`config.mk`:
```
export PLATFORM = ihp-sg13g2
export DESIGN_NAME = id_exe_elastic_reg_flat
export DESIGN_NICKNAME = d
export VERILOG_FILES = /design/src/rtl/cpu_pkg.sv /design/src/rtl/id_exe_elastic_reg_if.sv /design/src/rtl/alu_ctrl_decode.sv /design/src/rtl/id_exe_elastic_reg.sv /design/src/flat_wrapper.sv
export SDC_FILE = /design/constraint.sdc
export NUM_CORES = 1
export LEC_CHECK = 0
export ABC_AREA = 1
export BUFFER_PORTS_ARGS = -buffer_cell sg13g2_buf_2
export CAP_MARGIN = 20
export CORE_ASPECT_RATIO = 0.9
export CORE_UTILIZATION = 61
export CTS_BUF_LIST = sg13g2_buf_8
export CTS_CLUSTER_DIAMETER = 40
export CTS_CLUSTER_SIZE = 5
export DETAILED_ROUTE_END_ITERATION = 10
export GPL_TIMING_DRIVEN = 0
export PLACE_DENSITY_LB_ADDON = 0.2
export SYNTH_ARGS = -nofsm -noshare
export SYNTH_HDL_FRONTEND = slang
export SYNTH_SLANG_ARGS = --single-unit
```
`constraint.sdc`:
```
create_clock -name clk -period 23.9 [get_ports clk]
set_clock_uncertainty 0.15 [all_clocks]
set_input_delay 2.39 -clock clk [delete_from_list [all_inputs] [get_ports clk]]
set_output_delay 2.39 -clock clk [all_outputs]
set_load 0.03 [all_outputs]
```
`src/rtl/cpu_pkg.sv`:
```
// Shared CPU definitions for the ID/EXE elastic pipeline register.
//   - ALU control codes (4-bit base encoding, zero-extended by users
//     whose control bus is wider)
//   - MIPS opcode and R-type funct field values used by the decoder
//   - skid-buffer state encoding
package cpu_pkg;

  // ALU control codes
  localparam logic [3:0] ALU_MOVZ = 4'b0000;
  localparam logic [3:0] ALU_MOVN = 4'b0001;
  localparam logic [3:0] ALU_ADD  = 4'b0010;
  localparam logic [3:0] ALU_ADDU = 4'b0011;
  localparam logic [3:0] ALU_SUB  = 4'b0100;
  localparam logic [3:0] ALU_SUBU = 4'b0101;
  localparam logic [3:0] ALU_AND  = 4'b0110;
  localparam logic [3:0] ALU_OR   = 4'b0111;
  localparam logic [3:0] ALU_XOR  = 4'b1000;
  localparam logic [3:0] ALU_NOR  = 4'b1001;
  localparam logic [3:0] ALU_SLT  = 4'b1010;
  localparam logic [3:0] ALU_SLTU = 4'b1011;
  localparam logic [3:0] ALU_SRL  = 4'b1100;
  localparam logic [3:0] ALU_SRA  = 4'b1101;
  localparam logic [3:0] ALU_SLL  = 4'b1110;
  localparam logic [3:0] ALU_LUI  = 4'b1111;

  // Opcodes (instr[31:26])
  localparam logic [5:0] OP_RTYPE = 6'b000000;
  localparam logic [5:0] OP_J     = 6'b000010;
  localparam logic [5:0] OP_JAL   = 6'b000011;
  localparam logic [5:0] OP_BEQ   = 6'b000100;
  localparam logic [5:0] OP_BNE   = 6'b000101;
  localparam logic [5:0] OP_ADDI  = 6'b001000;
  localparam logic [5:0] OP_ADDIU = 6'b001001;
  localparam logic [5:0] OP_SLTI  = 6'b001010;
  localparam logic [5:0] OP_SLTIU = 6'b001011;
  localparam logic [5:0] OP_ANDI  = 6'b001100;
  localparam logic [5:0] OP_ORI   = 6'b001101;
  localparam logic [5:0] OP_XORI  = 6'b001110;
  localparam logic [5:0] OP_LUI   = 6'b001111;
  localparam logic [5:0] OP_LW    = 6'b100011;
  localparam logic [5:0] OP_SW    = 6'b101011;

  // R-type funct codes (instr[5:0])
  localparam logic [5:0] FN_SLL  = 6'b000000;
  localparam logic [5:0] FN_SRL  = 6'b000010;
  localparam logic [5:0] FN_SRA  = 6'b000011;
  localparam logic [5:0] FN_SLLV = 6'b000100;
  localparam logic [5:0] FN_SRLV = 6'b000110;
  localparam logic [5:0] FN_SRAV = 6'b000111;
  localparam logic [5:0] FN_MOVZ = 6'b001010;
  localparam logic [5:0] FN_MOVN = 6'b001011;
  localparam logic [5:0] FN_ADD  = 6'b100000;
  localparam logic [5:0] FN_ADDU = 6'b100001;
  localparam logic [5:0] FN_SUB  = 6'b100010;
  localparam logic [5:0] FN_SUBU = 6'b100011;
  localparam logic [5:0] FN_AND  = 6'b100100;
  localparam logic [5:0] FN_OR   = 6'b100101;
  localparam logic [5:0] FN_XOR  = 6'b100110;
  localparam logic [5:0] FN_NOR  = 6'b100111;
  localparam logic [5:0] FN_SLT  = 6'b101010;
  localparam logic [5:0] FN_SLTU = 6'b101011;

  // Skid-buffer occupancy: EMPTY (nothing held), ONE (main valid),
  // FULL (main + skid valid)
  typedef enum logic [1:0] {
    ST_EMPTY = 2'd0,
    ST_ONE   = 2'd1,
    ST_FULL  = 2'd2
  } skid_state_e;

endpackage

```
`src/rtl/id_exe_elastic_reg_if.sv`:
```
// Bundle of the ID-side and EXE-side signals of the ID/EXE elastic register.
//   slave  : the pipeline register itself (consumes id_*, exe_ready;
//            produces id_ready, exe_*, dbg_state)
//   master : the surrounding pipeline / environment (opposite directions)
//
// Handshake: a beat moves on a rising clock edge where valid && ready are
// both 1. A producer holding valid may not withdraw or change its payload
// until the beat moves; ready may change freely.
interface id_exe_elastic_reg_if #(
  parameter int DATA_W     = 32,
  parameter int REG_ADDR_W = 5,
  parameter int ALU_CTRL_W = 4
) ();
  import cpu_pkg::*;

  // ID side
  logic                  id_valid;
  logic                  id_ready;
  logic [31:0]           id_instr;
  logic [DATA_W-1:0]     id_pc;
  logic [DATA_W-1:0]     id_ext_result;
  logic [DATA_W-1:0]     id_rs_data;
  logic [DATA_W-1:0]     id_rt_data;
  logic                  id_gpr_we;
  logic [REG_ADDR_W-1:0] id_gpr_waddr;
  logic [1:0]            id_gpr_wdata_select;
  logic [DATA_W-1:0]     id_mem_addr;

  // EXE side
  logic                  exe_ready;
  logic                  exe_valid;
  logic [DATA_W-1:0]     exe_alu_opr1;
  logic [DATA_W-1:0]     exe_alu_opr2;
  logic [ALU_CTRL_W-1:0] exe_alu_control;
  logic                  exe_illegal;
  logic [DATA_W-1:0]     exe_mem_fetch_addr;
  logic                  exe_gpr_we;
  logic [REG_ADDR_W-1:0] exe_gpr_waddr;
  logic [1:0]            exe_gpr_wdata_select;
  logic [DATA_W-1:0]     exe_gpr_rt;
  logic [DATA_W-1:0]     exe_pc;
  logic [31:0]           exe_instr;

  // FSM observation
  skid_state_e           dbg_state;

  modport slave (
    input  id_valid, id_instr, id_pc, id_ext_result, id_rs_data, id_rt_data,
           id_gpr_we, id_gpr_waddr, id_gpr_wdata_select, id_mem_addr,
           exe_ready,
    output id_ready, exe_valid, exe_alu_opr1, exe_alu_opr2, exe_alu_control,
           exe_illegal, exe_mem_fetch_addr, exe_gpr_we, exe_gpr_waddr,
           exe_gpr_wdata_select, exe_gpr_rt, exe_pc, exe_instr, dbg_state
  );

  modport master (
    output id_valid, id_instr, id_pc, id_ext_result, id_rs_data, id_rt_data,
           id_gpr_we, id_gpr_waddr, id_gpr_wdata_select, id_mem_addr,
           exe_ready,
    input  id_ready, exe_valid, exe_alu_opr1, exe_alu_opr2, exe_alu_control,
           exe_illegal, exe_mem_fetch_addr, exe_gpr_we, exe_gpr_waddr,
           exe_gpr_wdata_select, exe_gpr_rt, exe_pc, exe_instr, dbg_state
  );

endinterface

```
`src/rtl/alu_ctrl_decode.sv`:
```
// Combinational ALU-control / operand-select decoder on the ID side.
//   instr       in  32  instruction word
//   alu_control out 4   ALU op code (cpu_pkg ALU_*)
//   illegal     out 1   opcode / funct not recognised
//   opr1_sel    out 1   1 = operand 1 takes the extended immediate (shamt)
//   opr2_sel    out 1   1 = operand 2 takes the extended immediate
module alu_ctrl_decode
  import cpu_pkg::*;
(
  input  logic [31:0] instr,
  output logic [3:0]  alu_control,
  output logic        illegal,
  output logic        opr1_sel,
  output logic        opr2_sel
);

  logic [5:0] opcode;
  logic [5:0] funct;
  // Register-number / immediate fields play no part in the decode.
  logic       unused_instr_bits;

  assign opcode            = instr[31:26];
  assign funct             = instr[5:0];
  assign unused_instr_bits = ^instr[25:6];

  // Shift-by-shamt forms (sll/srl/sra) feed the shamt through operand 1.
  assign opr1_sel = (instr[29:26] == 4'd0) && !instr[5] && !instr[3] && !instr[2];
  // I-type ALU ops (bit 29) and loads/stores (bit 31) use the immediate.
  assign opr2_sel = instr[29] | instr[31];

  always_comb begin
    alu_control = ALU_AND;
    illegal     = 1'b0;
    if (opcode == OP_RTYPE) begin
      case (funct)
        FN_ADD:          alu_control = ALU_ADD;
        FN_ADDU:         alu_control = ALU_ADDU;
        FN_SUB:          alu_control = ALU_SUB;
        FN_SUBU:         alu_control = ALU_SUBU;
        FN_AND:          alu_control = ALU_AND;
        FN_OR:           alu_control = ALU_OR;
        FN_XOR:          alu_control = ALU_XOR;
        FN_NOR:          alu_control = ALU_NOR;
        FN_SLT:          alu_control = ALU_SLT;
        FN_SLTU:         alu_control = ALU_SLTU;
        FN_SLL, FN_SLLV: alu_control = ALU_SLL;
        FN_SRL, FN_SRLV: alu_control = ALU_SRL;
        FN_SRA, FN_SRAV: alu_control = ALU_SRA;
        FN_MOVZ:         alu_control = ALU_MOVZ;
        FN_MOVN:         alu_control = ALU_MOVN;
        default: begin
          alu_control = ALU_MOVZ;
          illegal     = 1'b1;
        end
      endcase
    end else begin
      case (opcode)
        OP_ADDI:                    alu_control = ALU_ADD;
        OP_LW, OP_SW, OP_ADDIU:     alu_control = ALU_ADDU;
        OP_ANDI:                    alu_control = ALU_AND;
        OP_ORI:                     alu_control = ALU_OR;
        OP_XORI:                    alu_control = ALU_XOR;
        OP_SLTI:                    alu_control = ALU_SLT;
        OP_SLTIU:                   alu_control = ALU_SLTU;
        OP_LUI:                     alu_control = ALU_LUI;
        // Control transfers are resolved elsewhere; the ALU result is unused.
        OP_BEQ, OP_BNE, OP_J, OP_JAL: alu_control = ALU_AND;
        default: begin
          alu_control = ALU_AND;
          illegal     = 1'b1;
        end
      endcase
    end
  end

endmodule

```
`src/rtl/id_exe_elastic_reg.sv`:
```
// ID/EXE pipeline register with valid/ready handshake, optional 2-entry
// skid buffer and synchronous flush.
//   clk    in   clock
//   reset  in   asynchronous active-high reset
//   flush  in   squash held and same-cycle incoming entries
//   bus    slave modport of id_exe_elastic_reg_if (ID inputs, EXE outputs,
//          dbg_state)
// Decode (ALU control, illegal, operand selects) is done from the ID-side
// instruction and registered, so every EXE output is a flop (exe_gpr_we is
// a flop ANDed with the registered valid).
module id_exe_elastic_reg
  import cpu_pkg::*;
#(
  parameter int DATA_W     = 32,
  parameter int REG_ADDR_W = 5,
  parameter int ALU_CTRL_W = 4,
  parameter bit SKID_EN    = 1'b1
) (
  input logic                 clk,
  input logic                 reset,
  input logic                 flush,
  id_exe_elastic_reg_if.slave bus
);

  // Stored entry layout (gpr_we is kept apart so flush can clear it alone):
  // {opr1, opr2, alu_ctrl, illegal, mem_addr, waddr, wsel, rt, pc, instr}
  localparam int PAY_W = 5 * DATA_W + ALU_CTRL_W + 1 + REG_ADDR_W + 2 + 32;

  logic [3:0]            dec_ctrl;
  logic                  dec_illegal;
  logic                  dec_opr1_sel;
  logic                  dec_opr2_sel;
  logic [DATA_W-1:0]     opr1_in;
  logic [DATA_W-1:0]     opr2_in;
  logic [ALU_CTRL_W-1:0] ctrl_in;
  logic [PAY_W-1:0]      in_pay;

  skid_state_e           state;
  logic [PAY_W-1:0]      main_q;
  logic [PAY_W-1:0]      skid_q;
  logic                  main_we_q;
  logic                  skid_we_q;
  logic                  rdy_q;

  logic                  exe_valid_w;
  logic                  in_xfer;
  logic                  out_xfer;

  alu_ctrl_decode u_dec (
    .instr       (bus.id_instr),
    .alu_control (dec_ctrl),
    .illegal     (dec_illegal),
    .opr1_sel    (dec_opr1_sel),
    .opr2_sel    (dec_opr2_sel)
  );

  assign opr1_in = dec_opr1_sel ? bus.id_ext_result : bus.id_rs_data;
  assign opr2_in = dec_opr2_sel ? bus.id_ext_result : bus.id_rt_data;
  assign ctrl_in = ALU_CTRL_W'(dec_ctrl);

  assign in_pay = {opr1_in, opr2_in, ctrl_in, dec_illegal, bus.id_mem_addr,
                   bus.id_gpr_waddr, bus.id_gpr_wdata_select, bus.id_rt_data,
                   bus.id_pc, bus.id_instr};

  assign exe_valid_w = (state != ST_EMPTY);

  // With the skid buffer, ready is a flop (state != FULL) so there is no
  // combinational path from exe_ready. Without it, ready looks through.
  assign bus.id_ready = SKID_EN ? rdy_q : (~exe_valid_w | bus.exe_ready);

  assign in_xfer  = bus.id_valid & bus.id_ready;
  assign out_xfer = exe_valid_w & bus.exe_ready;

  always_ff @(posedge clk or posedge reset) begin
    if (reset) begin
      state     <= ST_EMPTY;
      main_q    <= '0;
      skid_q    <= '0;
      main_we_q <= 1'b0;
      skid_we_q <= 1'b0;
      rdy_q     <= 1'b0;
    end else if (flush) begin
      // Payload is left as-is; only the write enables are squashed.
      state     <= ST_EMPTY;
      main_we_q <= 1'b0;
      skid_we_q <= 1'b0;
      rdy_q     <= 1'b1;
    end else begin
      rdy_q <= 1'b1;
      case (state)
        ST_EMPTY: begin
          if (in_xfer) begin
            main_q    <= in_pay;
            main_we_q <= bus.id_gpr_we;
            state     <= ST_ONE;
          end
        end
        ST_ONE: begin
          if (in_xfer && out_xfer) begin
            main_q    <= in_pay;
            main_we_q <= bus.id_gpr_we;
          end else if (in_xfer) begin
            // Only reachable with SKID_EN: main is stalled, park the new beat.
            skid_q    <= in_pay;
            skid_we_q <= bus.id_gpr_we;
            state     <= ST_FULL;
            rdy_q     <= 1'b0;
          end else if (out_xfer) begin
            main_we_q <= 1'b0;
            state     <= ST_EMPTY;
          end
        end
        ST_FULL: begin
          if (out_xfer) begin
            main_q    <= skid_q;
            main_we_q <= skid_we_q;
            skid_we_q <= 1'b0;
            state     <= ST_ONE;
          end else begin
            rdy_q <= 1'b0;
          end
        end
        default: begin
          state     <= ST_EMPTY;
          main_we_q <= 1'b0;
          skid_we_q <= 1'b0;
        end
      endcase
    end
  end

  assign {bus.exe_alu_opr1, bus.exe_alu_opr2, bus.exe_alu_control,
          bus.exe_illegal, bus.exe_mem_fetch_addr, bus.exe_gpr_waddr,
          bus.exe_gpr_wdata_select, bus.exe_gpr_rt, bus.exe_pc,
          bus.exe_instr} = main_q;

  assign bus.exe_valid  = exe_valid_w;
  assign bus.exe_gpr_we = main_we_q & exe_valid_w;
  assign bus.dbg_state  = state;

endmodule
```
`src/flat_wrapper.sv`:
```
// flat-port wrapper written by rule: the top's interface ports become plain ports
module id_exe_elastic_reg_flat import cpu_pkg::*;
#(
  parameter int DATA_W     = 32,
  parameter int REG_ADDR_W = 5,
  parameter int ALU_CTRL_W = 4,
  parameter bit SKID_EN    = 1'b1
)
  (clk, reset, flush, bus_id_valid, bus_id_instr, bus_id_pc, bus_id_ext_result, bus_id_rs_data, bus_id_rt_data, bus_id_gpr_we, bus_id_gpr_waddr, bus_id_gpr_wdata_select, bus_id_mem_addr, bus_exe_ready, bus_id_ready, bus_exe_valid, bus_exe_alu_opr1, bus_exe_alu_opr2, bus_exe_alu_control, bus_exe_illegal, bus_exe_mem_fetch_addr, bus_exe_gpr_we, bus_exe_gpr_waddr, bus_exe_gpr_wdata_select, bus_exe_gpr_rt, bus_exe_pc, bus_exe_instr, bus_dbg_state);
  id_exe_elastic_reg_if #(.DATA_W(DATA_W), .REG_ADDR_W(REG_ADDR_W), .ALU_CTRL_W(ALU_CTRL_W)) bus_i ();
  input logic clk;
  input logic reset;
  input logic flush;
  input wire logic [$bits(bus_i.id_valid)-1:0] bus_id_valid;
  input wire logic [$bits(bus_i.id_instr)-1:0] bus_id_instr;
  input wire logic [$bits(bus_i.id_pc)-1:0] bus_id_pc;
  input wire logic [$bits(bus_i.id_ext_result)-1:0] bus_id_ext_result;
  input wire logic [$bits(bus_i.id_rs_data)-1:0] bus_id_rs_data;
  input wire logic [$bits(bus_i.id_rt_data)-1:0] bus_id_rt_data;
  input wire logic [$bits(bus_i.id_gpr_we)-1:0] bus_id_gpr_we;
  input wire logic [$bits(bus_i.id_gpr_waddr)-1:0] bus_id_gpr_waddr;
  input wire logic [$bits(bus_i.id_gpr_wdata_select)-1:0] bus_id_gpr_wdata_select;
  input wire logic [$bits(bus_i.id_mem_addr)-1:0] bus_id_mem_addr;
  input wire logic [$bits(bus_i.exe_ready)-1:0] bus_exe_ready;
  output wire logic [$bits(bus_i.id_ready)-1:0] bus_id_ready;
  output wire logic [$bits(bus_i.exe_valid)-1:0] bus_exe_valid;
  output wire logic [$bits(bus_i.exe_alu_opr1)-1:0] bus_exe_alu_opr1;
  output wire logic [$bits(bus_i.exe_alu_opr2)-1:0] bus_exe_alu_opr2;
  output wire logic [$bits(bus_i.exe_alu_control)-1:0] bus_exe_alu_control;
  output wire logic [$bits(bus_i.exe_illegal)-1:0] bus_exe_illegal;
  output wire logic [$bits(bus_i.exe_mem_fetch_addr)-1:0] bus_exe_mem_fetch_addr;
  output wire logic [$bits(bus_i.exe_gpr_we)-1:0] bus_exe_gpr_we;
  output wire logic [$bits(bus_i.exe_gpr_waddr)-1:0] bus_exe_gpr_waddr;
  output wire logic [$bits(bus_i.exe_gpr_wdata_select)-1:0] bus_exe_gpr_wdata_select;
  output wire logic [$bits(bus_i.exe_gpr_rt)-1:0] bus_exe_gpr_rt;
  output wire logic [$bits(bus_i.exe_pc)-1:0] bus_exe_pc;
  output wire logic [$bits(bus_i.exe_instr)-1:0] bus_exe_instr;
  output wire logic [$bits(bus_i.dbg_state)-1:0] bus_dbg_state;
  assign bus_i.id_valid = bus_id_valid;
  assign bus_i.id_instr = bus_id_instr;
  assign bus_i.id_pc = bus_id_pc;
  assign bus_i.id_ext_result = bus_id_ext_result;
  assign bus_i.id_rs_data = bus_id_rs_data;
  assign bus_i.id_rt_data = bus_id_rt_data;
  assign bus_i.id_gpr_we = bus_id_gpr_we;
  assign bus_i.id_gpr_waddr = bus_id_gpr_waddr;
  assign bus_i.id_gpr_wdata_select = bus_id_gpr_wdata_select;
  assign bus_i.id_mem_addr = bus_id_mem_addr;
  assign bus_i.exe_ready = bus_exe_ready;
  assign bus_id_ready = bus_i.id_ready;
  assign bus_exe_valid = bus_i.exe_valid;
  assign bus_exe_alu_opr1 = bus_i.exe_alu_opr1;
  assign bus_exe_alu_opr2 = bus_i.exe_alu_opr2;
  assign bus_exe_alu_control = bus_i.exe_alu_control;
  assign bus_exe_illegal = bus_i.exe_illegal;
  assign bus_exe_mem_fetch_addr = bus_i.exe_mem_fetch_addr;
  assign bus_exe_gpr_we = bus_i.exe_gpr_we;
  assign bus_exe_gpr_waddr = bus_i.exe_gpr_waddr;
  assign bus_exe_gpr_wdata_select = bus_i.exe_gpr_wdata_select;
  assign bus_exe_gpr_rt = bus_i.exe_gpr_rt;
  assign bus_exe_pc = bus_i.exe_pc;
  assign bus_exe_instr = bus_i.exe_instr;
  assign bus_dbg_state = bus_i.dbg_state;
  id_exe_elastic_reg #(.DATA_W(DATA_W), .REG_ADDR_W(REG_ADDR_W), .ALU_CTRL_W(ALU_CTRL_W), .SKID_EN(SKID_EN)) u_core (.clk(clk), .reset(reset), .flush(flush), .bus(bus_i));
endmodule
```
## Word level (Yosys, flattened, before mapping)

Cells that the tools add are included.
W data, S select, Z words.

- Flip-flop bits (word level): 413
- Input port bits: 205
- Output and inout bits: 209
- Word-level logic and storage cells: 114

- Eq/ne operators: 44
- Mux-type cells: 34
- Bitwise gates (word level): 6
- Reductions and logical operators: 24

Operator list:

| operator | number |
|---|---|
| $mux W204 | 3 |
| $pmux W204 S3 | 1 |
| $eq A6 B6 Y1 const B | 12 |
| $mux W32 | 2 |
| $eq A6 B4 Y1 const B | 10 |
| $pmux W4 S14 | 1 |
| $eq A6 B3 Y1 const B | 5 |
| $pmux W4 S7 | 1 |
| $eq A6 B2 Y1 const B | 4 |
| $reduce_or A18 Y1 | 1 |
| $reduce_and A4 Y1 | 4 |
| $mux W1 | 15 |
| $reduce_or A14 Y1 | 1 |
| $logic_not A6 Y1 | 2 |
| $mux W2 | 6 |
| $ne A3 B2 Y1 const B | 3 |
| $ne A4 B2 Y1 const B | 2 |
| $ne A2 B1 Y1 const B | 3 |
| $pmux W1 S3 | 2 |
| $pmux W2 S3 | 1 |
| $reduce_or A2 Y1 | 3 |
| $reduce_and A5 Y1 | 1 |
| $logic_and A1 B1 Y1 | 4 |
| $logic_not A4 Y1 | 1 |
| other kinds (15) | 20 |

## Depth between registers and ports, before layout

Gate-level depths: netlist of run 1.

- Word-level depth: 7
- Mapped depth: 12
- Mapped depth without buffers: 9

## Modules after synthesis

A second synthesis of run 1 with hierarchy kept.

- Cells, all modules: 2,435
- Area, all modules: 37,835.7 µm²

By module, submodules not included:

| module | instances | cells an instance | area an instance (µm²) | sequential area each (µm²) |
|---|---|---|---|---|
| id_exe_elastic_reg | 1 | 2,361 | 37,224.2 | 20,232.4 |
| alu_ctrl_decode | 1 | 74 | 611.5 | 0.0 |

## Least setup slack after synthesis of run 1

No wires, ideal clock.

- Path type: input port to flip-flop
- Start point: input port flush
- End point: register u_core.skid_q[175]
- Setup time: 0.122 ns
- Arrival time: 3.167 ns
- Required time: 23.628 ns
- Setup slack: 20.462 ns
- Stages: 10
- Path buffers: 4
- Cells stage by stage: buf_4 -> nor3_2 -> inv_2 -> nor2_2 -> nand2_2 -> buf_4 -> inv_2 -> buf_8 -> buf_8 -> mux2_1

- Longest elaborated chain between the ends: 2

RTL lines:

| element | RTL line | source |
|---|---|---|
| start: declaration | flat_wrapper.sv:13 | `input logic flush;` |
| $not A1 Y1 (no source line) | -- |  |
| $reduce_and A4 Y1 (no source line) | -- |  |
| end signal: assignment | id_exe_elastic_reg.sv:104 | `skid_q <= in_pay;` |
| end: declaration | id_exe_elastic_reg.sv:40 | `logic [PAY_W-1:0] skid_q;` |

No other way between the ends.
A chain may end at the register's enable or synchronous reset.

## Worst setup path after layout of run 1

- Start point: input port bus_id_valid
- End point: register u_core.main_q[201]

- Longest elaborated chain between the ends: 4
- Elaborated cells on any way between the ends: 5
- Classes of those cells: eq/ne: 2; bitwise: 1; reduce/logical: 2

RTL lines:

| element | RTL line | source |
|---|---|---|
| start: declaration | flat_wrapper.sv:14 | `input wire logic [$bits(bus_i.id_valid)-1:0] bus_id_valid;` |
| $and A1 B1 Y1 (*) | id_exe_elastic_reg.sv:71 | `assign in_xfer = bus.id_valid & bus.id_ready;` |
| $logic_and A1 B1 Y1 | id_exe_elastic_reg.sv:99 | `if (in_xfer && out_xfer) begin` |
| $ne A2 B1 Y1 (no source line) | -- |  |
| $reduce_and A5 Y1 (no source line) (*) | -- |  |
| end signal: assignment | id_exe_elastic_reg.sv:93 | `main_q <= in_pay;` |
| end signal: assignment | id_exe_elastic_reg.sv:100 | `main_q <= in_pay;` |
| end signal: assignment | id_exe_elastic_reg.sv:115 | `main_q <= skid_q;` |
| end: declaration | id_exe_elastic_reg.sv:39 | `logic [PAY_W-1:0] main_q;` |

Mark *: on every way between the ends. The rest lies on a longest branch, timed or not.

==> results.txt, run 1 <==
----------------------------------------------------
[Yosys]
  Unique masters post-synth ... 28
  Fraction of the yosys area taken by sequential cells ... 55.9%
  Fraction of synthesized cell area taken by the top area cell type ... 55.9%
  Post-synthesis average cell area ... 16.8 µm²
  Xor and xnor area share after synthesis ... 0.0803%
  Compound-cell area share of the yosys netlist ... 16.2%
  Number of register bits inferred by synthesis ... 413
  Cell type with the highest aggregate area in the netlist ... dfrbpq_1
  Netlist area before placement ... 0.0362 mm²
  Gate count after technology mapping ... 2149
  Mux share of post-synthesis cell area ... 3.26%
  Post-synthesis simple-gate area fraction ... 13.1%
  Main synth FF type ... dfrbpq_1
  Yosys warning total ... 1
  Leading post-synthesis cells by cell area ... dfrbpq_1, nand2_1, o21ai_1
  Largest family of logic cells by synthesized area ... compound AO/OA/AOI/OAI gates
  Net Count, Synth ... 2354

[Worst hold path]
  Min-delay src ... u_core.main_q[77]$_DFFE_PP0P_
  Worst hold path depth ... 2
  Type of the worst min-delay path ... flop to flop

[Clock tree]
  Clock tree from TritonCTS ... built
  Reg clk slew, reported paths ... 0.03 ns
  # resized after CTS ... 0
  Clock latency at the later pin of the worst-skew pair ... 0.35 ns
  Clk sinks ... 413
  Clock Root Buffer ... buf_8
  Depth of the CTS H-tree ... 4
  Number of buffers added for setup after CTS ... 0
  Clock buffer count from CTS ... 108
  Hold-fix buffers, CTS ... 0
  Clock Tree Buf Depth ... 3

[Layout]
  Antenna diodes ... 0
  Highest-count cells in the layout ignoring fill and taps ... buf_2, dfrbpq_1, nand2_1, o21ai_1, inv_1
  Number of filler instances in the final layout ... 2474
  Nets@finish ... 3081
  Synth-to-layout area growth ... 22.4%
  Share of final-layout standard cells stronger than drive strength 1 ... 23.7%
  Most common cell after layout, fill and taps aside ... buf_2
  Number of standard cells in the final layout excluding fillers ... 2906

[Pwr]
  Peak VDD IR ... 951 µV
  Leakage ... 1220 nW
  Power density over the cells ... 50.6 mW/mm²

[Timing]
  Setup violators final ... 0
  Setup repair after global routing missed its margin ... no
  Peak clock frequency supported by timing ... 0.235 GHz
  Accumulated negative setup slack ... 0 ns
  Number of max-fanout violations in the final report ... 1
  Transition time at the pin with the least slew margin ... 0.467 ns
  Final worst path period share ... 17.8%
  Final max-slew violation count ... 0
  Min Tclk post-route ... 4.26 ns
  Max_slew headroom ... 81.4%
  Final-report hold violation count ... 0

[Run]
  Max Cap Violations ... 0

[Critical path]
  Path depth of the worst reg2reg path ... 16
  Worst setup path startpoint ... bus_id_valid
  Buffer and inverter count on the worst path ... 8
  Setup Crit Path Kind ... input pin to flop
  Slowest CP cell ... buf_1
  Largest stage delay, worst path ... 0.37 ns
  Startpoint Class ... input pin
  Worst Path Arrival ... 4.32 ns
  Maximum net fanout on the critical path ... 8
  Req. time, crit path ... 23.96 ns
  Sequence of cells on the critical path ... buf_2 -> nand2_1 -> o21ai_1 -> nand2_1 -> buf_4 -> buf_16 -> buf_1 -> buf_16 -> buf_1 -> buf_16 -> buf_1 -> a22oi_1
  Critical register-to-register path startpoint ... u_core.bus.dbg_state[1]$_DFFE_PP0P_
  Sort of element at the end of the critical path ... flop
  Largest delay share family, worst path ... buffers and inverters
  Total number of cells along the worst setup path ... 12

[Floorplan]
  Overall die width ... 292 µm
  Initial core utilization ... 62.2%
  Core area ... 0.0581 mm²
  Vert. Die Dim ... 266 µm
  DIE AREA ... 0.0776 mm²
  Tap cell count ... 0
  Std cell rows ... 60
  Top-level I/O count ... 414

[Detailed routing]
  Routed wirelength normalized by instance count ... 32.0 µm
  Detailed Route Iter0 Violations ... 1252
  Average via count per standard cell ... 6.25
  Number of detailed-routing iterations run before antenna repair ... 5
  Routed wire length ... 93.0 mm
  Routed vias ... 18200
  Remaining antenna violation count ... 0
  Drt drc ... 0

[GRT]
  Antenna violations before repair ... 0
  Pin count of the biggest net entering global routing ... 17
  Overall routing resource usage ... 15.3%
  Vias in the first global route ... 18300
  Total overflow reported by the global router ... 0
  Global-route wire length before repair ... 138 mm

[Status]
  Violated checks ... fanout limit
  Outcome ... complete, but fails checks

[Placement]
  Routability congestion estimate from global placement ... 0.568
  Detailed placement HPWL ... 74.7 mm
  Buffers added on ports ... 403
  Placed cell count ... 2766

----------------------------------------------------
==> per-layer routing <==
layer | track usage [%] | vias to the layer above | wire length [µm]
Metal5 | 0 | - | 36
Metal4 | 0.778 | 12 | 5050
Metal3 | 24.6 | 699 | 42000
Metal2 | 37.5 | 8638 | 46000
Metal1 | - | 8808 | -
==> state kept, by name, indices dropped and copies added, names as in the netlist <==
signal                cells
u_core.bus.dbg_state      2
u_core.skid_q           204
u_core.bus.id_ready       1
u_core.main_we_q          1
u_core.main_q           204
u_core.skid_we_q          1
==> cell usage after synthesis (7+ instances only) <==
cell	n
a21oi_1	225
a21oi_2	20
a22oi_1	66
buf_1	31
buf_16	17
buf_2	24
buf_4	50
buf_8	33
dfrbpq_1	413
inv_1	246
mux2_1	65
nand2_1	409
nand3_1	17
nor2_1	192
nor2_2	7
o21ai_1	312
==> path summary, 6_finish.rpt <==
| path | to | slack (ns) |
|---|---|---|
| worst max-delay path | u_core.main_q[201]$_DFFE_PP0P_ | 19.64 |
| worst min-delay path | u_core.main_q[77]$_DFFE_PP0P_ | 0.13 |
| worst max register to register | u_core.main_q[201]$_DFFE_PP0P_ | 21.09 |
| worst min register to register | u_core.main_q[77]$_DFFE_PP0P_ | 0.13 |
| max in group asynchronous | u_core.skid_q[122]$_DFFE_PP0P_ | 20.16 |
| min in group asynchronous | u_core.skid_q[15]$_DFFE_PP0P_ | 2.52 |
==> power by group <==
group	switching (mW)	internal (mW)	total (mW)
Clock	0.213	0.358	0.572
Sequential	0.0663	1.21	1.27
Combinational	0.244	0.152	0.396
Total	0.523	1.72	2.24
==> worst register-to-register path: stages (launching register included) <==
cell      delay (ns)
dfrbpq_1        0.19
buf_8           0.09
inv_4           0.03
nor2_2          0.03
buf_8           0.08
buf_1           0.26
inv_8           0.09
o21ai_1         0.07
nand2_1         0.06
buf_4           0.12
buf_16          0.09
buf_1           0.37
buf_16          0.19
buf_1           0.36
buf_16          0.18
buf_1           0.21
a22oi_1         0.12
==> kinds of logic after synthesis <==
kind of cell	Yosys count
AOI/OAI and AO/OA	623
and+or+nand+nor	639
buffers and inverters	407
DFF	413
muxes	65
xor gates and xnor gates	2
==> through the flow <==
stage / worst slack [ns] / utilization, % / total power [mW] / area, µm² / hold slack (ns)
2_1_floorplan: 14.21 / - / 1.53 / 36200 / 0.118
3_3_place_gp: 11.67 / 68.5 / 1.68 / 39800 / 0.126
3_5_place_dp: 19.31 / 71.2 / 1.67 / 41400 / 0.130
4_1_cts: 19.66 / 76.2 / 2.23 / 44300 / 0.138
5_1_grt: 19.58 / 76.2 / 2.31 / 44300 / 0.147
6_report: 19.64 / 76.2 / 2.24 / 44300 / 0.134
==> final cells by class <==
cell class              count  area [µm²]  share of cell area, %
plain buffers             155        2720                   6.14
clock buffers             116        2740                   6.18
clock inverters            24         147                  0.332
inverters                 252        1400                   3.16
multi-input cells        1329       11800                   26.7
flip-flops and latches    413       20200                   45.7
repair buffers            617        5210                   11.8
Note: power is estimated with default switching activity, not from simulation.
==> run 2, diff against run 1 <==
--- a/config.mk
+++ b/config.mk
@@ -5,11 +5,11 @@
 export SDC_FILE = /design/constraint.sdc
 export NUM_CORES = 1
 export LEC_CHECK = 0
-export ABC_AREA = 1
+export ABC_AREA = 0
 export BUFFER_PORTS_ARGS = -buffer_cell sg13g2_buf_2
 export CAP_MARGIN = 20
 export CORE_ASPECT_RATIO = 0.9
-export CORE_UTILIZATION = 61
+export CORE_UTILIZATION = 51
 export CTS_BUF_LIST = sg13g2_buf_8
 export CTS_CLUSTER_DIAMETER = 40
 export CTS_CLUSTER_SIZE = 5
==> constraint.sdc (replaced) <==
create_clock -name clk -period 3.8 [get_ports clk]
set_clock_uncertainty 0.15 [all_clocks]
set_input_delay 0.38 -clock clk [delete_from_list [all_inputs] [get_ports clk]]
set_output_delay 0.38 -clock clk [all_outputs]
set_load 0.03 [all_outputs]
==> run 2 against run 1 <==
  * The run still ends with fanout limit unresolved
  * Die area grew 15%
  * Critical path type is now flop to flop
  * Combinational power grew to 4.9 times the previous value
  * Global-route usage is 2.7 points lower
  * Critical path depth rose by 2
  * Via count fell by 14%
  * Area after synthesis fell by 2.4%
  * Core utilization shrank 13 points
  * Sequential power increased to 6.0 times the previous value
  * Clock power rose to 6.3 times the previous value
==> results.txt, run 2 <==
----------------------------------------------------
[Status]
  Outcome ... complete, but fails checks (unchanged)
  Violated checks ... fanout limit (unchanged)

[Clock tree]
  Clock Root Buffer ... buf_8 (unchanged)
  # resized after CTS ... 0 (unchanged)
  Clock latency at the later pin of the worst-skew pair ... 0.35 ns (about the same)
  Number of buffers added for setup after CTS ... 0 (unchanged)
  Clock Tree Buf Depth ... 3 (unchanged)
  Reg clk slew, reported paths ... 0.03 ns (about the same)
  Clk sinks ... 413 (unchanged)
  Hold-fix buffers, CTS ... 0 (unchanged)
  Clock buffer count from CTS ... 109 (was 108)
  Clock tree from TritonCTS ... built (unchanged)
  Depth of the CTS H-tree ... 4 (unchanged)

[GRT]
  Pin count of the biggest net entering global routing ... 17 (unchanged)
  Vias in the first global route ... 16500 (was 18300)
  Global-route wire length before repair ... 129 mm (was 138 mm)
  Overall routing resource usage ... 12.7% (was 15.3%)
  Total overflow reported by the global router ... 0 (unchanged)
  Antenna violations before repair ... 0 (unchanged)

[Pwr]
  Leakage ... 1890 nW (was 1220 nW)
  Power density over the cells ... 305 mW/mm² (was 50.6 mW/mm²)
  Portion of total power attributed to sequential cells ... 57.9% (was 56.8%)
  Switch share ... 21.3% (was 23.3%)
  Cell-internal power ... 10.4 mW (was 1.72 mW)
  Clock share of power ... 27.3% (was 25.5%)
  Peak VDD IR ... 6670 µV (was 951 µV)
  Comb power frac ... 14.8% (was 17.7%)
  Psw ... 2.80 mW (was 523 µW)

[Floorplan]
  Initial core utilization ... 51.9% (was 62.2%)
  Tap cell count ... 0 (unchanged)
  DIE AREA ... 0.0889 mm² (was 0.0776 mm²)
  Overall die width ... 312 µm (was 292 µm)
  Std cell rows ... 65 (was 60)
  Vert. Die Dim ... 285 µm (was 266 µm)
  Top-level I/O count ... 414 (unchanged)
  Core area ... 0.0680 mm² (was 0.0581 mm²)

[Worst hold path]
  Min-delay src ... bus_id_instr[14] (was u_core.main_q[77]$_DFFE_PP0P_)
  Worst hold path depth ... 2 (unchanged)
  Endpoint with the worst hold slack ... u_core.skid_q[14]$_DFFE_PP0P_ (was u_core.main_q[77]$_DFFE_PP0P_)
  Type of the worst min-delay path ... input pin to flop (was flop to flop)

[Layout]
  Synth-to-layout area growth ... 22.5% (was 22.4%)
  Most common cell after layout, fill and taps aside ... buf_2 (unchanged)
  Number of filler instances in the final layout ... 3351 (was 2474)
  Nets@finish ... 2654 (was 3081)
  Share of final-layout standard cells stronger than drive strength 1 ... 26.1% (was 23.7%)
  Antenna diodes ... 0 (unchanged)
  Highest-count cells in the layout ignoring fill and taps ... buf_2, dfrbpq_1, mux2_1, o21ai_1, buf_1 (was buf_2, dfrbpq_1, nand2_1, o21ai_1, inv_1)

[Timing]
  Final-report hold violation count ... 0 (unchanged)
  Transition time at the pin with the least slew margin ... 0.565 ns (was 0.467 ns)
  Worst hold slack across all endpoints ... 0.0794 ns (was 0.134 ns)
  Max_slew headroom ... 77.5% (was 81.4%)
  Accumulated negative setup slack ... 0 ns (unchanged)
  Setup repair after global routing missed its margin ... no (unchanged)
  Final max-slew violation count ... 0 (unchanged)
  Min Tclk post-route ... 2.67 ns
  Final worst path period share ... 70.4%
  Number of max-fanout violations in the final report ... 1 (unchanged)
  Peak clock frequency supported by timing ... 0.374 GHz
  Setup violators final ... 0 (unchanged)

[Placement]
  Buffers added on ports ... 401 (was 403)
  Routability congestion estimate from global placement ... 0.564 (was 0.568)
  Detailed placement HPWL ... 69.7 mm (was 74.7 mm)

[Detailed routing]
  Wire length on Metal2 ... 45.8 mm (was 46.0 mm)
  Number of detailed-routing iterations run before antenna repair ... 5 (unchanged)
  Routed vias ... 15500 (was 18200)
  Average via count per standard cell ... 6.26 (was 6.25)
  Detailed-routed wire length on Metal4 ... 2.29 mm (was 5.05 mm)
  Remaining antenna violation count ... 0 (unchanged)
  Detailed Route Iter0 Violations ... 1016 (was 1252)
  Drt drc ... 0 (unchanged)
  Routed wirelength normalized by instance count ... 35.6 µm (was 32.0 µm)
  Routed wire length ... 88.4 mm (was 93.0 mm)
  Detailed-routed wire length on Metal3 ... 40.3 mm (was 42.0 mm)

[Yosys]
  Post-synthesis average cell area ... 20.2 µm² (was 16.8 µm²)
  Main synth FF type ... dfrbpq_1 (unchanged)
  Fraction of synthesized cell area taken by the top area cell type ... 57.3% (was 55.9%)
  Net Count, Synth ... 1950 (was 2354)
  Leading post-synthesis cells by cell area ... dfrbpq_1, mux2_1, o21ai_1 (was dfrbpq_1, nand2_1, o21ai_1)
  Fraction of the yosys area taken by sequential cells ... 57.3% (was 55.9%)
  Unique masters post-synth ... 31 (was 28)
  Top cell types by occurrence after synthesis ... dfrbpq_1, mux2_1, o21ai_1, nand2_1, a21oi_1 (was dfrbpq_1, nand2_1, o21ai_1, inv_1, a21oi_1)
  Gate count after technology mapping ... 1745 (was 2149)
  Cell type with the highest aggregate area in the netlist ... dfrbpq_1 (unchanged)
  Most frequent cell after synthesis ... dfrbpq_1 (unchanged)
  Yosys warning total ... 1 (unchanged)
  Netlist area before placement ... 0.0353 mm² (was 0.0362 mm²)
  Number of register bits inferred by synthesis ... 413 (unchanged)

[Critical path]
  Setup Crit Path Kind ... flop to flop (was input pin to flop)
  Sort of element at the end of the critical path ... flop (unchanged)
  Startpoint Class ... flop (was input pin)
  Req. time, crit path ... 3.87 ns (was 23.96 ns)
  Capture point of the worst reg-to-reg path ... u_core.main_q[139]$_DFFE_PP0P_ (was u_core.main_q[201]$_DFFE_PP0P_)
  Path depth of the worst reg2reg path ... 14 (was 16)
  Worst Path Arrival ... 2.74 ns (was 4.32 ns)
  Maximum net fanout on the critical path ... 8 (unchanged)
  Critical register-to-register path startpoint ... u_core.bus.dbg_state[1]$_DFFE_PP0P_ (unchanged)
  Flop-to-flop setup slack ... 1.13 ns (was 21.09 ns)

[Run]
  Max Cap Violations ... 0 (unchanged)

----------------------------------------------------
run 2: cell types whose count changed after synthesis, sizes merged, moves of 9 or more:
cell   before  now
nor2b       1   11
and2        1  163
a22oi      66    3
buf       155  142
inv       252   17
a21oi     245  180
mux2       65  267
o21ai     312  249
nand2     412  215
nand3      17    8
nor2      199   47
run 2: cell type report:
cell class                 count  area [µm²]  area share, %
sequential                   413       20200           46.8
multi-input combinational   1173       12700           29.3
timing repair buffer         593        5030           11.6
clock buffer                 115        2710           6.28
buffer                       142        2290           5.29
clock inverter                28         176          0.407
inverter                      17        99.8          0.231
run 2: worst max-delay path, cell delays in order, from the launching register on:
cell      delay, ns
dfrbpq_1       0.20
buf_8          0.09
buf_1          0.15
nand3b_1       0.11
buf_4          0.10
a21o_2         0.13
a21o_1         0.11
buf_4          0.12
buf_16         0.09
buf_1          0.35
buf_16         0.17
buf_1          0.27
buf_16         0.15
buf_1          0.21
a22oi_1        0.12
run 2: kinds of logic after synthesis:
group	synth area share (%)
AO/OA/AOI/OAI	11.4
XOR/XNOR	0.0411
buffers and inverters	6.75
flip-flops	57.3
multiplexers	13.7
AND/OR/NAND/NOR	10.7
run 2: worst max-delay path by stage:
stage	from	end	slack, ns
6_report	u_core.bus.dbg_state[1]$_DFFE_PP0P_	u_core.main_q[139]$_DFFE_PP0P_	1.13
3_3_place_gp	reset	u_core.main_q[153]$_DFFE_PP0P_	0.28
3_5_place_dp	u_core.bus.dbg_state[1]$_DFFE_PP0P_	u_core.main_q[139]$_DFFE_PP0P_	1.14
4_1_cts	u_core.bus.dbg_state[1]$_DFFE_PP0P_	u_core.main_q[139]$_DFFE_PP0P_	1.13
2_1_floorplan	reset	u_core.bus.dbg_state[0]$_DFFE_PP0P_	1.28
5_1_grt	u_core.bus.dbg_state[1]$_DFFE_PP0P_	u_core.main_q[99]$_DFFE_PP0P_	0.98
run 2: routing by layer:
layer | global-route usage, % | up-vias | share of wire (%)
Metal5 | 0 | - | 0.031
Metal2 | 30.5 | 7461 | 52
Metal4 | 0.307 | 5 | 2.6
Metal3 | 20.8 | 322 | 46
Metal1 | - | 7753 | -
run 2: power groups by stage:
| stage | clock (mW) | combinational, mW | sequential [mW] |
|---|---|---|---|
| after floorplan | 0 | 0.832 | 7.99 |
| after global placement | 0 | 1.86 | 7.68 |
| after detailed placement | 0 | 1.95 | 7.66 |
| after CTS | 3.58 | 1.96 | 7.63 |
| after global routing | 3.77 | 2.10 | 7.70 |
| final | 3.59 | 1.95 | 7.63 |
run 2: stage by stage:
stage                     cells  worst slack, ns  cell area [µm²]  power, mW  util [%]
after CTS                  2481             1.13            43200       13.2      63.5
after global placement     2146            0.282            38900       9.54      57.2
after floorplan            1745             1.28            35300       8.82         -
after detailed placement   2338             1.14            40300       9.61      59.3
after global routing       2481            0.975            43200       13.6      63.5
final                      2481             1.13            43200       13.2      63.5
==> run 3, diff against run 2 <==
==> constraint.sdc (replaced) <==
create_clock -name clk -period 2.1 [get_ports clk]
set_clock_uncertainty 0.15 [all_clocks]
set_input_delay 0.21 -clock clk [delete_from_list [all_inputs] [get_ports clk]]
set_output_delay 0.21 -clock clk [all_outputs]
set_load 0.03 [all_outputs]
==> run 3 against run 2 <==
  * The run still ends with fanout limit unresolved
  * Sequential cell count unchanged
  * Clock-buffer cell count up 1
  * Critical endpoint is now u_core.main_q[146]$_DFFE_PP0P_
  * Critical path depth down 1
  * Combinational power up 93%
  * Wire length up 3.0%
==> results.txt, run 3 (synthesized netlist as in run 2, its figures left out) <==
----------------------------------------------------
[Clock tree]
  Depth of the CTS H-tree ... 4 (unchanged)
  Clock tree from TritonCTS ... built (unchanged)
  Clock buffer count from CTS ... 108 (was 109)
  Clock Tree Buf Depth ... 3 (unchanged)
  Number of buffers added for setup after CTS ... 0 (unchanged)
  Reg clk slew, reported paths ... 0.03 ns (about the same)
  Clk sinks ... 413 (unchanged)
  Clock latency at the later pin of the worst-skew pair ... 0.35 ns (about the same)
  Clock Root Buffer ... buf_8 (unchanged)

[GRT]
  Pin count of the biggest net entering global routing ... 17 (unchanged)
  Overall routing resource usage ... 12.9% (was 12.7%)
  Antenna violations before repair ... 0 (unchanged)
  Global-route wire length before repair ... 133 mm (was 129 mm)
  Vias in the first global route ... 17300 (was 16500)
  Total overflow reported by the global router ... 0 (unchanged)

[Floorplan]
  Overall die width ... 312 µm (unchanged)
  Std cell rows ... 65 (unchanged)
  DIE AREA ... 0.0889 mm² (unchanged)
  Vert. Die Dim ... 285 µm (unchanged)
  Core area ... 0.0680 mm² (unchanged)
  Top-level I/O count ... 414 (unchanged)
  Tap cell count ... 0 (unchanged)
  Initial core utilization ... 51.9% (unchanged)

[Timing]
  Accumulated negative setup slack ... 0 ns (unchanged)
  Setup repair after global routing missed its margin ... no (unchanged)
  Number of max-fanout violations in the final report ... 1 (unchanged)
  Worst hold slack across all endpoints ... 0.0351 ns (was 0.0794 ns)
  Max_slew headroom ... 85.5% (was 77.5%)
  Final-report hold violation count ... 0 (unchanged)
  Min Tclk post-route ... 1.97 ns (was 2.67 ns)
  Setup violators final ... 0 (unchanged)
  Final max-slew violation count ... 0 (unchanged)
  Final worst path period share ... 93.9% (was 70.4%)
  Peak clock frequency supported by timing ... 0.507 GHz (was 0.374 GHz)
  Transition time at the pin with the least slew margin ... 0.363 ns (was 0.565 ns)

[Layout]
  Most common cell after layout, fill and taps aside ... buf_2 (unchanged)
  Non-Filler Cell Area, Final ... 0.0460 mm² (was 0.0432 mm²)
  Post-layout util ... 67.6% (was 63.5%)
  Synth-to-layout area growth ... 30.4% (was 22.5%)
  Share of final-layout standard cells stronger than drive strength 1 ... 24.8% (was 26.1%)
  Highest-count cells in the layout ignoring fill and taps ... buf_2, dfrbpq_1, mux2_1, o21ai_1, nand2_1 (was buf_2, dfrbpq_1, mux2_1, o21ai_1, buf_1)
  Number of filler instances in the final layout ... 3073 (was 3351)
  Nets@finish ... 2821 (was 2654)
  Antenna diodes ... 0 (unchanged)

[Critical path]
  Maximum net fanout on the critical path ... 8 (unchanged)
  Setup Crit Path Kind ... flop to flop (unchanged)
  Worst Path Arrival ... 2.03 ns (was 2.74 ns)
  Req. time, crit path ... 2.16 ns (was 3.87 ns)
  Startpoint Class ... flop (unchanged)
  Sort of element at the end of the critical path ... flop (unchanged)
  Path depth of the worst reg2reg path ... 13 (was 14)

[Placement]
  Area of placed instances ... 0.0404 mm² (was 0.0403 mm²)
  Detailed placement HPWL ... 69.7 mm (about the same)
  Routability congestion estimate from global placement ... 0.565 (was 0.564)
  Buffers added on ports ... 401 (unchanged)

[Pwr]
  Power density over the cells ... 523 mW/mm² (was 305 mW/mm²)
  Peak VDD IR ... 27500 µV (was 6670 µV)
  Leakage ... 1790 nW (was 1890 nW)

[Detailed routing]
  Number of detailed-routing iterations run before antenna repair ... 5 (unchanged)
  Average via count per standard cell ... 6.18 (was 6.26)
  Detailed Route Iter0 Violations ... 1022 (was 1016)
  Routed vias ... 16400 (was 15500)
  Routed wirelength normalized by instance count ... 34.4 µm (was 35.6 µm)
  Remaining antenna violation count ... 0 (unchanged)
  Drt drc ... 0 (unchanged)
  Routed wire length ... 91.0 mm (was 88.4 mm)

[Status]
  Outcome ... complete, but fails checks (unchanged)
  Violated checks ... fanout limit (unchanged)

[Worst hold path]
  Worst hold path depth ... 3 (was 2)
  Type of the worst min-delay path ... input pin to flop (unchanged)

[Run]
  Max Cap Violations ... 0 (unchanged)

----------------------------------------------------
## run 3: cell types whose count changed in the layout (fill, tap and decap cells not counted), sizes merged
| cell | before | now |
|---|---|---|
| buf | 850 | 853 |
| dlygate4sd3 | 0 | 166 |
| inv | 45 | 44 |
## run 3: what timing repair did
item,CTS,global route
pin swaps,0,0
hold buffers,161,5
hold endpoints to repair,290,5
resized for setup,9,10
endpoints found under the setup margin,161,64
## run 3: worst max-delay path: stages, from the launching register on
cell      delay, ns
dfrbpq_1       0.20
buf_8          0.09
buf_2          0.11
nand3b_1       0.09
buf_4          0.10
a21o_2         0.13
a21o_1         0.11
buf_4          0.12
buf_8          0.09
buf_4          0.18
buf_8          0.12
buf_1          0.19
nand2_1        0.10
o21ai_1        0.06
## run 3: per-stage QoR
step           worst slack, ns  total power [mW]  std cells
2_1_floorplan            0.623              15.9       1745
3_3_place_gp           0.00967              17.2       2146
3_5_place_dp            -0.601              17.4       2340
4_1_cts                 0.0240              24.0       2644
5_1_grt                 0.0163              24.8       2649
6_report                 0.127              24.1       2649
## run 3: cell type report
type / count / area [µm²] / area share [%]
sequential: 413 / 20200 / 44.0
multi-input combinational: 1173 / 12700 / 27.6
timing repair buffer: 761 / 7810 / 17.0
clock buffer: 116 / 2740 / 5.95
buffer: 142 / 2290 / 4.97
clock inverter: 27 / 158 / 0.343
inverter: 17 / 107 / 0.233
## run 3: metal layers
layer,wire length (µm),share of wire (%),track usage [%],vias up
Metal2,47300,52,31.6,7850
Metal5,76,0.083,0,-
Metal4,2640,2.9,0.0336,8
Metal3,41000,45,21.2,406
Metal1,-,-,-,8107
## run 3: worst paths after layout
kind,slack [ns],to,startpoint
setup / recovery,0.13,u_core.main_q[146]$_DFFE_PP0P_,u_core.bus.dbg_state[1]$_DFFE_PP0P_
hold / removal,0.04,u_core.skid_q[171]$_DFFE_PP0P_,bus_id_ext_result[31]
setup reg to reg,0.13,u_core.main_q[146]$_DFFE_PP0P_,u_core.bus.dbg_state[1]$_DFFE_PP0P_
hold reg to reg,0.13,u_core.main_q[153]$_DFFE_PP0P_,u_core.main_q[153]$_DFFE_PP0P_
max in group asynchronous,0.69,u_core.skid_q[152]$_DFFE_PP0P_,reset
min in group asynchronous,0.27,u_core.skid_q[123]$_DFFE_PP0P_,reset
## run 3: power breakdown
| group | internal (mW) | switching (mW) |
|---|---|---|
| Combinational | 1.71 | 2.05 |
| Sequential | 13.2 | 0.646 |
| Clock | 4.08 | 2.42 |
